`config.mk`:
```
export PLATFORM = asap7
export DESIGN_NAME = mem_access_unit
export DESIGN_NICKNAME = d
export VERILOG_FILES = /design/src/rtl/mem_access_unit.sv
export SDC_FILE = /design/constraint.sdc
export NUM_CORES = 1
export LEC_CHECK = 0
export BUFFER_PORTS_ARGS = -buffer_cell BUFx4_ASAP7_75t_R
export CORE_ASPECT_RATIO = 0.6
export CORE_UTILIZATION = 32
export CORNER = TC
export DETAILED_ROUTE_END_ITERATION = 16
export PLACE_DENSITY = 0.52
export REMOVE_ABC_BUFFERS = 1
export SLEW_MARGIN = 10
export SYNTH_ARGS = -nofsm -noshare
export SYNTH_HDL_FRONTEND = slang
export SYNTH_SLANG_ARGS = --single-unit
```
`constraint.sdc`:
```
# times in ps, capacitances in fF
create_clock -name Clk -period 515 [get_ports Clk]
set_clock_uncertainty 5 [all_clocks]
set_input_delay 25.75 -clock Clk [delete_from_list [all_inputs] [get_ports Clk]]
set_output_delay 25.75 -clock Clk [all_outputs]
set_load 5 [all_outputs]
```
`src/rtl/mem_access_unit.sv`:
```
// Load/store unit between a multicycle processing unit and a doubleword-wide data memory.
// Sub-doubleword stores use read-modify-write; misaligned requests are rejected without touching memory.
module mem_access_unit #(
  parameter int RD_LAT = 1
) (
  input  logic        Clk,
  input  logic        Reset,
  input  logic        Start,
  input  logic        Write,
  input  logic [1:0]  Size,
  input  logic        Unsigned,
  input  logic [63:0] Addr,
  input  logic [63:0] StoreData,
  output logic [63:0] LoadData,
  output logic        Done,
  output logic        Busy,
  output logic        Misaligned,
  output logic [63:0] MemAddr,
  output logic [63:0] MemWrData,
  output logic        MemWr,
  input  logic [63:0] MemRdData
);

  typedef enum logic [1:0] {
    IDLE = 2'd0,
    RD   = 2'd1,
    WR   = 2'd2,
    RESP = 2'd3
  } state_e;

  localparam logic [1:0] RD_LAST = 2'(RD_LAT);

  state_e      state_q, state_d;
  logic [1:0]  cnt_q, cnt_d;
  logic        write_q, write_d;
  logic [1:0]  size_q, size_d;
  logic        unsigned_q, unsigned_d;
  logic [63:0] addr_q, addr_d;
  logic [63:0] store_q, store_d;
  logic [63:0] load_q, load_d;
  logic [63:0] wr_data_q, wr_data_d;
  logic        mis_q, mis_d;

  logic        req_misaligned;
  logic [63:0] rd_shifted;
  logic [63:0] load_ext;
  logic [7:0]  be_base;
  logic [7:0]  be;
  logic [63:0] store_shifted;
  logic [63:0] merged;

  always_comb begin
    case (Size)
      2'd0:    req_misaligned = 1'b0;
      2'd1:    req_misaligned = Addr[0];
      2'd2:    req_misaligned = |Addr[1:0];
      default: req_misaligned = |Addr[2:0];
    endcase
  end

  // Little-endian extraction: the addressed byte lands in bit 0 before extension.
  always_comb begin
    rd_shifted = MemRdData >> {addr_q[2:0], 3'b000};
    case (size_q)
      2'd0:    load_ext = unsigned_q ? {56'd0, rd_shifted[7:0]}
                                     : {{56{rd_shifted[7]}}, rd_shifted[7:0]};
      2'd1:    load_ext = unsigned_q ? {48'd0, rd_shifted[15:0]}
                                     : {{48{rd_shifted[15]}}, rd_shifted[15:0]};
      2'd2:    load_ext = unsigned_q ? {32'd0, rd_shifted[31:0]}
                                     : {{32{rd_shifted[31]}}, rd_shifted[31:0]};
      default: load_ext = MemRdData;
    endcase
  end

  always_comb begin
    case (size_q)
      2'd0:    be_base = 8'h01;
      2'd1:    be_base = 8'h03;
      2'd2:    be_base = 8'h0F;
      default: be_base = 8'hFF;
    endcase
    be            = be_base << addr_q[2:0];
    store_shifted = store_q << {addr_q[2:0], 3'b000};
    merged        = MemRdData;
    for (int i = 0; i < 8; i++) begin
      if (be[i]) merged[8*i +: 8] = store_shifted[8*i +: 8];
    end
  end

  always_comb begin
    state_d    = state_q;
    cnt_d      = cnt_q;
    write_d    = write_q;
    size_d     = size_q;
    unsigned_d = unsigned_q;
    addr_d     = addr_q;
    store_d    = store_q;
    load_d     = load_q;
    wr_data_d  = wr_data_q;
    mis_d      = mis_q;
    case (state_q)
      IDLE: begin
        if (Start) begin
          write_d    = Write;
          size_d     = Size;
          unsigned_d = Unsigned;
          addr_d     = Addr;
          store_d    = StoreData;
          mis_d      = req_misaligned;
          cnt_d      = 2'd0;
          if (req_misaligned) begin
            state_d = RESP;
          end else if (Write && (Size == 2'd3)) begin
            wr_data_d = StoreData;
            state_d   = WR;
          end else begin
            state_d = RD;
          end
        end
      end
      RD: begin
        if (cnt_q == RD_LAST) begin
          if (write_q) begin
            wr_data_d = merged;
            state_d   = WR;
          end else begin
            load_d  = load_ext;
            state_d = RESP;
          end
        end else begin
          cnt_d = cnt_q + 2'd1;
        end
      end
      WR:      state_d = RESP;
      default: state_d = IDLE;
    endcase
  end

  always_ff @(posedge Clk or negedge Reset) begin
    if (!Reset) begin
      state_q    <= IDLE;
      cnt_q      <= 2'd0;
      write_q    <= 1'b0;
      size_q     <= 2'd0;
      unsigned_q <= 1'b0;
      addr_q     <= 64'd0;
      store_q    <= 64'd0;
      load_q     <= 64'd0;
      wr_data_q  <= 64'd0;
      mis_q      <= 1'b0;
    end else begin
      state_q    <= state_d;
      cnt_q      <= cnt_d;
      write_q    <= write_d;
      size_q     <= size_d;
      unsigned_q <= unsigned_d;
      addr_q     <= addr_d;
      store_q    <= store_d;
      load_q     <= load_d;
      wr_data_q  <= wr_data_d;
      mis_q      <= mis_d;
    end
  end

  assign LoadData   = load_q;
  assign MemAddr    = {addr_q[63:3], 3'b000};
  assign MemWrData  = wr_data_q;
  assign MemWr      = (state_q == WR);
  assign Done       = (state_q == RESP);
  assign Misaligned = (state_q == RESP) && mis_q;
  assign Busy       = (state_q != IDLE);

endmodule
```
**Yosys cells after proc, flatten, opt, wreduce, memory -nomap -nowiden**

Cells that the tools add are included.
Widths: inputs -> output; s select.

- Bits in registers: 265
- Input port bits: 199
- Word-level logic and storage cells: 73

- Add/sub/neg operators: 1
- Equal/unequal tests: 15
- Shifts and indexed selects: 3
- Multiplexer cells: 29
- Bitwise logic cells: 1
- Reduce and logical (&&, ||, !) cells: 14

Operator list:

| kind | count |
|---|---|
| $mux 64 | 8 |
| $pmux 64 s3 | 1 |
| $pmux 64 s2 | 1 |
| $mux 8 | 8 |
| $shl 64x6->64 | 1 |
| $shr 64x6->32 | 1 |
| $pmux 8 s3 | 1 |
| $mux 2 | 6 |
| $ne 2x2->1 const B | 6 |
| $eq 2x2->1 const B | 5 |
| $eq 2x1->1 const B | 4 |
| $shl 8x3->8 | 1 |
| $logic_not 2->1 | 3 |
| $pmux 2 s3 | 1 |
| $reduce_and 3->1 | 2 |
| $reduce_and 6->1 | 1 |
| $pmux 2 s2 | 1 |
| $reduce_and 2->1 | 2 |
| $reduce_bool 2->1 | 2 |
| $pmux 1 s3 | 1 |
| $reduce_or 3->1 | 1 |
| $add 2x1->2 const B | 1 |
| $logic_and 1x1->1 | 2 |
| $reduce_or 2->1 | 1 |
| 2 further kinds | 2 |

**Depth between registers and ports, before layout**

Gate-level depths: netlist of the first run.

- Depth in word-level cells: 7
- Gate-level depth with buffers: 10
- Mapped depth without buffers: 6

**Worst setup path after synthesis of the first run**

No wires, ideal clock.

- Path kind: register -> register
- From: reg addr_q[1]
- To: reg load_q[33] (netlist: LoadData[33])
- Setup time: 27.7 ps
- Data arrival time: 295.4 ps
- Setup slack: 186.9 ps
- Cell stages (with the launch flop): 10
- Buffers on the path: 3
- Clock period less this slack: 328.1 ps
- Cells stage by stage: DFFASRHQNx1 BUFx6f INVx4 AND2x2 AO32x1 AOI221x1 OA221x2 BUFx6f BUFx12f AOI22x1

- Cells in the longest elaborated chain, start to end: 3
- Elaborated cells between the ends (all ways): 5
- Classes of those cells: shift (1); mux (4)

Ends and longest elaborated chain:

| element | RTL line | text |
|---|---|---|
| start: declaration | 38 | `logic [63:0] addr_q, addr_d;` |
| start signal: assignment | 157 | `addr_q <= addr_d;` |
| $shr 64x6->32 * | 63 | `rd_shifted = MemRdData >> {addr_q[2:0], 3'b000};` |
| $mux 64 (on tied branches) | 69, 65, 67 |  |
| $pmux 64 s3 * | 64 | `case (size_q)` |
| end signal: assignment | 159 | `load_q <= load_d;` |
| end: declaration | 40 | `logic [63:0] load_q, load_d;` |

Every way passes the cells marked *; elsewhere a longest branch is shown, timed or not.
A chain may end at the register's enable or synchronous reset.

**Worst setup path in the final report of the first run**

- From: reg addr_q[0]
- To: reg load_q[57] (netlist: LoadData[57])

Same word-level chain as after synthesis.

==> results.yml, run 1 <==
job:
  max_cap_viol_count: 0
route:
  post_drt_wl_per_cell_um: 2.94
  vias: 23711
  drc: 0
  drt_pre_antenna_iters: 5
  vias_per_cell: 7.52
  ant_nets: 0
  wirelength_um: 9260
  drt_iter0_markers: 577
setup_path:
  criticalPathCategory: "reg2reg"
  critPathRequiredTime_ps: 571
  cp_max_fo: 113
  critPathArrivalTime_ps: 513
  end_kind: "flop"
  critPathLaunchType: "flop"
sta:
  grt_setup_unrepaired: "no"
  maxSlewHeadroom_pct: 25.2
  finalCriticalPeriod_ps: 458
  tightestPinTransition_ps: 239
  timing.final.ws_setup_ps: 57.2
  hold_violations: 0
  final-setup-viol-count: 0
  holdWs_ps: 4.70
  setup_tns_ps: 0
  fin_crit_sh_pct: 88.9
  slew_violations: 0
  fmax_mhz: 2180
finish:
  drive_above_1_share_pct: 46.4
  fillers: 4275
  final_cell_mix: "426 x BUFx2, 390 x BUFx4, 308 x AO21x1, 265 x DFFASRHQNx1, 265 x TIEHIx1"
  area_growth_pct: 32.1
  fin_cells: 3153
  fin_util_pct: 42.6
  finalNetCount: 3139
  mostFrequentLayoutCell: "BUFx2"
  diodes: 0
  final_cell_area_um2: 341
  multiInputGateArea_um2: 129
  regArea_um2: 100
floorplan:
  fp-row-count: 81
  die_w_um: 38.7
  core_area_um2: 801
  ios: 395
  fp.dieH_um: 24
  start_util_pct: 32.2
  die-area_um2: 928
yosys:
  yosys_warnings: 1
  syn_area_per_cell_um2: 0.128
  synth_cell_types: 39
  ys_seq_elements: 265
  synthSimpleGateAreaFrac_pct: 15.4
  yosysSeqAreaShare_pct: 38.9
  synthTopCellsByArea: "DFFASRHQNx1 39%, AO21x1 10%, AND2x2 6.2%"
  synth_compound_area_share_pct: 34.4
  synth_top_cell_by_area: "DFFASRHQNx1"
  yosysTopAreaCellShare_pct: 38.9
  synth_xor_area_share_pct: 0.0621
  synth_cells: 2019
  synth_fa_ha_area_share_pct: 0
  synth_area_um2: 258
  synth_comb_area_leader: "compound AO/OA/AOI/OAI gates"
grt:
  grt_max_degree: 114
  grt_pass1_wl_um: 13300
  grt_pass1_vias: 21432
  grt_use_total_pct: 11.6
  grt.overflow.total: 0
placement:
  dpl_cell_area_um2: 303
  gp_congestion: 0.576
  pre_cts_slack_ps: 90.2
  hpwl_um: 6260
  dp.cells: 2697
  port_buffers: 391
clock_network:
  insertion_delay_ps: 90
  cts.sinks: 265
  cts_buffers: 17
  cts-root-buf: "BUFx8"
  h-tree-depth: 1
  tritoncts: "done"
  path_clk_slew_ps: 19
  clock_path_buffers: 3
power:
  combPwrFrac_pct: 66.8
  p_total_mw: 5.25
  swShare_pct: 45.9
  seq_power_share_pct: 24.2
  p_sw_mw: 2.41
  power_leakage_nw: 259
  p_int_mw: 2.85
  power_frac_clock_pct: 8.9
  powerDensity_nw_per_um2: 15400
  peakVddDrop_mv: 5.24
hold_path:
  hold_path_class: "in2reg"
outcome:
  outcome: "finished, final reports clean"
state kept, by name, summed over array words and instances (netlist names):
| name | flops |
|---|---|
| LoadData | 64 |
| MemWrData | 64 |
| addr_q | 64 |
| cnt_q | 2 |
| mis_q | 1 |
| size_q | 2 |
| state_q | 2 |
| store_q | 64 |
| unsigned_q | 1 |
| write_q | 1 |
worst max-delay path, stage by stage (launching register included):
cell and delay, ps:
DFFASRHQNx1 71, BUFx10 56, AND2x2 51, AO32x1 32
AOI221x1 19, OA221x2 70, BUFx6f 45, AOI22x1 29
per-layer routing:
metal | routed length, um | track usage [%]
M7 | 0 | 0
M6 | 0 | 0
M5 | 394 | 2.86
M4 | 1100 | 3.55
M3 | 4090 | 21.5
M2 | 3670 | 29.5
power by group through the flow:
stage          sequential [mW]  clock (mW)  combinational [mW]
3_5_place_dp              1.28           0                3.37
2_1_floorplan             1.33           0                2.48
3_3_place_gp              1.28           0                3.36
6_report                  1.27       0.470                3.51
4_1_cts                   1.27       0.477                3.49
5_1_grt                   1.29       0.496                3.65
Yosys cell counts:
cell	number
AO21x1	308
DFFASRHQNx1	265
INVx1	258
BUFx2	205
AND2x2	184
NAND2x1	161
OA21x2	151
OA211x2	91
NOR2x1	51
AOI22x1	48
OAI21x1	41
AOI21x1	38
AO22x1	37
AO221x1	29
OAI22x1	23
OR2x2	20
OR3x1	17
AND3x1	16
AO32x1	15
BUFx3	12
OA22x2	10
AO222x2	7
AO33x2	5
BUFx6f	5
AOI211x1	4
BUFx12f	3
AO211x2	2
INVx2	2
AOI221x1	1
INVx4	1
NAND2x2	1
NAND3x1	1
OA221x2	1
OA31x2	1
OA33x2	1
OR4x1	1
TIEHIx1	1
TIELOx1	1
XOR2x2	1
area by class of cell:
class / instances / area share (%)
tie: 268 / 3.44
timing repair buffer: 861 / 22.4
clock inverter: 10 / 0.325
inverter: 261 / 3.37
multi-input combinational: 1266 / 37.7
tap: 203 / 1.74
clock buffer: 19 / 1.55
sequential: 265 / 29.5
worst paths after layout:
| kind | startpoint | end | slack (ps) | cells after the start |
|---|---|---|---|---|
| min in group asynchronous | Reset | write_q | 9 | 5 |
| min | MemRdData[54] | LoadData[54] | 5 | 5 |
| max reg2reg | addr_q[0] | LoadData[57] | 57 | 7 |
| max in group asynchronous | Reset | store_q[3] | 408 | 5 |
| max | addr_q[0] | LoadData[57] | 57 | 7 |
| min reg2reg | LoadData[2] | LoadData[2] | 51 | 1 |
timing repair:
item                                   CTS  global route
setup buffers                            0             0
hold buffers                           426             0
endpoints found under the hold margin  348             0
cell families after synthesis:
logic type	Yosys count
other	2
AO/OA/AOI/OAI	813
buffers and inverters	486
XOR/XNOR	1
AND/OR/NAND/NOR	452
flip-flops	265
(Power assumes the default switching activity.)
==> run 2: changes to the inputs <==
Clock period 515 ps to 590 ps, I/O delays scaled along.
==> run 2 against run 1 <==
  * Cell count down 0.60%
  * Worst setup slack better by 30 ps
  * Utilization down 0.22 points
  * Combinational power down 13%
  * Largest power group unchanged
==> results.yml, run 2 (same netlist as run 1, synthesis figures left out) <==
outcome:
  outcome: "finished, final reports clean"
route:
  drt_pre_antenna_iters: 4
  drc: 0
  vias: 23781
  vias_per_cell: 7.59
  wirelength_um: 9230
  ant_nets: 0
  drt_iter0_markers: 579
  post_drt_wl_per_cell_um: 2.95
placement:
  pre_cts_slack_ps: 104
  gp_congestion: 0.580
  dp.cells: 2690
  hpwl_um: 6170
  dpl_cell_area_um2: 302
  port_buffers: 391
setup_path:
  cp_max_fo: 78
  end_kind: "flop"
  criticalPathCategory: "reg2reg"
  critPathRequiredTime_ps: 651
  critPathArrivalTime_ps: 564
  critPathLaunchType: "flop"
sta:
  slew_violations: 0
  timing.final.ws_setup_ps: 87.3
  fin_crit_sh_pct: 85.2
  fmax_mhz: 1990
  holdWs_ps: 3.12
  tightestPinTransition_ps: 252
  grt_setup_unrepaired: "no"
  final-setup-viol-count: 0
  maxSlewHeadroom_pct: 21.2
  finalCriticalPeriod_ps: 503
  hold_violations: 0
power:
  powerDensity_nw_per_um2: 13500
  power_leakage_nw: 256
  peakVddDrop_mv: 4.08
  p_total_mw: 4.57
floorplan:
  start_util_pct: 32.2
  ios: 395
  die-area_um2: 928
  die_w_um: 38.7
  fp.dieH_um: 24
  fp-row-count: 81
  core_area_um2: 801
finish:
  finalNetCount: 3122
  drive_above_1_share_pct: 46.0
  final_cell_mix: "417 x BUFx2, 390 x BUFx4, 308 x AO21x1, 265 x DFFASRHQNx1, 265 x TIEHIx1"
  fillers: 4236
  multiInputGateArea_um2: 129
  fin_cells: 3134
  area_growth_pct: 31.4
  mostFrequentLayoutCell: "BUFx2"
  diodes: 0
  final_cell_area_um2: 339
  regArea_um2: 100
job:
  max_cap_viol_count: 0
clock_network:
  cts-root-buf: "BUFx8"
  tritoncts: "done"
  cts.sinks: 265
  cts_buffers: 17
  postCtsSetupRepairBufs: 0
  path_clk_slew_ps: 22
  ctsHoldBuffers: 414
  clock_path_buffers: 3
  h-tree-depth: 1
  insertion_delay_ps: 92
hold_path:
  hold_path_class: "in2reg"
grt:
  grt_pass1_vias: 21156
  grt.overflow.total: 0
  grt_use_total_pct: 11.6
  grt_max_degree: 108
  grt_pass1_wl_um: 13200
[run 2: area by class of cell]
cell class | instances | area share (%)
flip-flops and latches | 265 | 29.6
tie cells | 268 | 3.45
inverters | 261 | 3.39
well taps | 203 | 1.74
clock inverters | 6 | 0.236
repair buffers | 844 | 22.0
clock buffers | 21 | 1.62
multi-input cells | 1266 | 37.9
[run 2: routing by layer]
layer	track usage, %	vias to the layer above	wire, um	share of wire, %
M6	0	0	0	0
M7	0	-	0	0
M3	21.2	1867	4040	44
M2	28.7	13271	3680	40
M5	2.88	0	393	4.3
M4	4.34	332	1120	12
M1	-	8311	-	-
[run 2: critical path, stage by stage (launching register included)]
cell	delay [ps]
DFFASRHQNx1	67
BUFx6f	57
AND2x2	72
AO32x1	45
AOI21x1	16
OA221x2	96
BUFx6f	48
AOI22x1	23
[run 2: path summary, 6_finish.rpt]
kind	from	slack (ps)	endpoint	cells past startpoint
worst max-delay path	addr_q[2]	87	LoadData[56]	7
worst min-delay path	MemRdData[57]	3	LoadData[57]	5
worst max register to register	addr_q[2]	87	LoadData[56]	7
worst min register to register	LoadData[6]	51	LoadData[6]	1
max in group asynchronous	Reset	440	LoadData[29]	6
min in group asynchronous	Reset	4	addr_q[15]	5
[run 2: per-stage QoR]
step	TNS, ps	util (%)
floorplan	-80244	-
detailed placement	0	37.7
finish	0	42.4
global route	0	42.4
CTS	0	42.3
global placement	0	37.7
[run 2: report_power, final]
part,internal (mW),switching (mW)
sequential,0.907,0.207
combinational,1.37,1.68
clock,0.201,0.208
total,2.48,2.10
==> run 3: changes to the inputs <==
Clock period 590 ps to 560 ps, I/O delays scaled along.
==> run 3 against run 2 <==
  * First-iteration DRC count decreased by 15%
  * Power up 6.2%
  * Utilization up 0.35 points
  * Critical path depth stayed put
  * Die area did not move
  * Fmax is 8.3% higher
  * Critical endpoint is now LoadData[34]
==> results.yml, run 3 (same netlist as run 1, synthesis figures left out) <==
floorplan:
  fp.dieH_um: 24
  fp-row-count: 81
  die_w_um: 38.7
  ios: 395
  die-area_um2: 928
  core_area_um2: 801
  start_util_pct: 32.2
setup_path:
  r2r_slack_ps: 96
  critPathArrivalTime_ps: 525
  critPathLaunchType: "flop"
  critPathRequiredTime_ps: 621
  critPathSlowestCell: "OA221x2"
  cp_max_fo: 78
  worstPathCellList: "BUFx6f > AND2x2 > AO22x1 > AOI221x1 > OA221x2 > BUFx3 > AOI22x1"
  criticalPathCategory: "reg2reg"
  end_kind: "flop"
  cpPeakStageDelay_ps: 94
sta:
  maxSlewHeadroom_pct: 22.6
  finalCriticalPeriod_ps: 464
  grt_setup_unrepaired: "no"
  hold_violations: 0
  fin_crit_sh_pct: 82.9
  slew_violations: 0
  tightestPinTransition_ps: 248
  setup_tns_ps: 0
  fmax_mhz: 2160
  final-setup-viol-count: 0
clock_network:
  postCtsSetupRepairBufs: 0
  tritoncts: "done"
  cts_buffers: 17
  path_clk_slew_ps: 17
  cts-root-buf: "BUFx8"
  clock_path_buffers: 3
  insertion_delay_ps: 92
  cts.sinks: 265
  h-tree-depth: 1
route:
  drt_pre_antenna_iters: 4
  wl_m3_um: 4070
  vias: 24005
  drt_iter0_markers: 495
  vias_per_cell: 7.58
  wl_m2_um: 3760
  drc: 0
  m4RoutedLength_um: 1080
  ant_nets: 0
  highest_layer: "M7"
  post_drt_wl_per_cell_um: 2.94
  wirelength_um: 9290
power:
  power_leakage_nw: 261
  peakVddDrop_mv: 4.56
  powerDensity_nw_per_um2: 14200
finish:
  final_cell_area_um2: 342
  area_growth_pct: 32.5
  fillers: 4330
  finalNetCount: 3152
  diodes: 0
  drive_above_1_share_pct: 46.6
  regArea_um2: 100
  final_cell_mix: "440 x BUFx2, 390 x BUFx4, 308 x AO21x1, 265 x DFFASRHQNx1, 265 x TIEHIx1"
  multiInputGateArea_um2: 129
  mostFrequentLayoutCell: "BUFx2"
placement:
  dpl_cell_area_um2: 303
  hpwl_um: 6190
  gp_congestion: 0.580
  port_buffers: 391
grt:
  grt_use_total_pct: 11.6
  grt_pass1_wl_um: 13300
  grt.overflow.total: 0
  grt_max_degree: 115
  grt_pass1_vias: 21529
hold_path:
  hold_path_class: "in2reg"
outcome:
  outcome: "finished, final reports clean"
job:
  max_cap_viol_count: 0
==> run 3: cell types whose count changed in the layout (fill, tap and decap cells not counted), sizes merged <==
cell / before / now
INV: 266 / 269
CKINVDC: 1 / 0
BUF: 865 / 895
==> run 3: path summary, 6_finish.rpt <==
path	start	end	depth (start not counted)
max	addr_q[2]	LoadData[34]	7
min	MemRdData[19]	LoadData[19]	5
max reg2reg	addr_q[2]	LoadData[34]	7
min reg2reg	LoadData[2]	LoadData[2]	1
max in group asynchronous	Reset	addr_q[53]	6
min in group asynchronous	Reset	addr_q[55]	5
==> run 3: power breakdown <==
| part | internal (mW) | switching [mW] | total, mW | leakage (nW) |
|---|---|---|---|---|
| clock | 0.226 | 0.229 | 0.454 | 10.1 |
| sequential | 0.955 | 0.215 | 1.17 | 46.7 |
| combinational | 1.45 | 1.78 | 3.23 | 204 |
| total | 2.63 | 2.22 | 4.86 | 261 |
==> run 3: area by class of cell <==
type	count	share of cell area (%)
Tap cell	203	1.73
Inverter	261	3.36
Sequential cell	265	29.4
Timing Repair Buffer	874	22.6
Multi-Input combinational cell	1266	37.6
Tie cell	268	3.43
Clock inverter	8	0.273
Clock buffer	21	1.68
==> run 3: critical path: cells and delay by family, from the launching register on <==
family                 cells  cell delay [ps]
AO/OA/AOI/OAI              4              170
buffers and inverters      2              118
flip-flops                 1               67
AND/OR/NAND/NOR            1               54
==> run 3: per-stage QoR <==
stage / worst slack (ps) / hold slack, ps / cells / util [%] / total power, mW
4_1_cts: 103 / 0.0201 / 3160 / 42.6 / 4.84
3_5_place_dp: 110 / 48.5 / 2695 / 37.8 / 4.28
2_1_floorplan: -756 / 1.84 / 2060 / - / 3.53
5_1_grt: 88.6 / 0.0482 / 3166 / 42.7 / 5.02
3_3_place_gp: 114 / 50.6 / 2695 / 37.8 / 4.27
6_report: 96.0 / 4.09 / 3166 / 42.7 / 4.86
==> run 3: timing repair <==
item                                    CTS  global route
endpoints found under the setup margin    0             0
hold buffers                            436             5
hold endpoints to repair                377             5
==> run 3: per-layer routing <==
metal	GRT usage (%)	up-vias
M7	0.0538	-
M6	0.0198	2
M5	2.83	2
M4	3.87	340
M3	21.2	1873
M2	29.5	13415
M1	-	8373
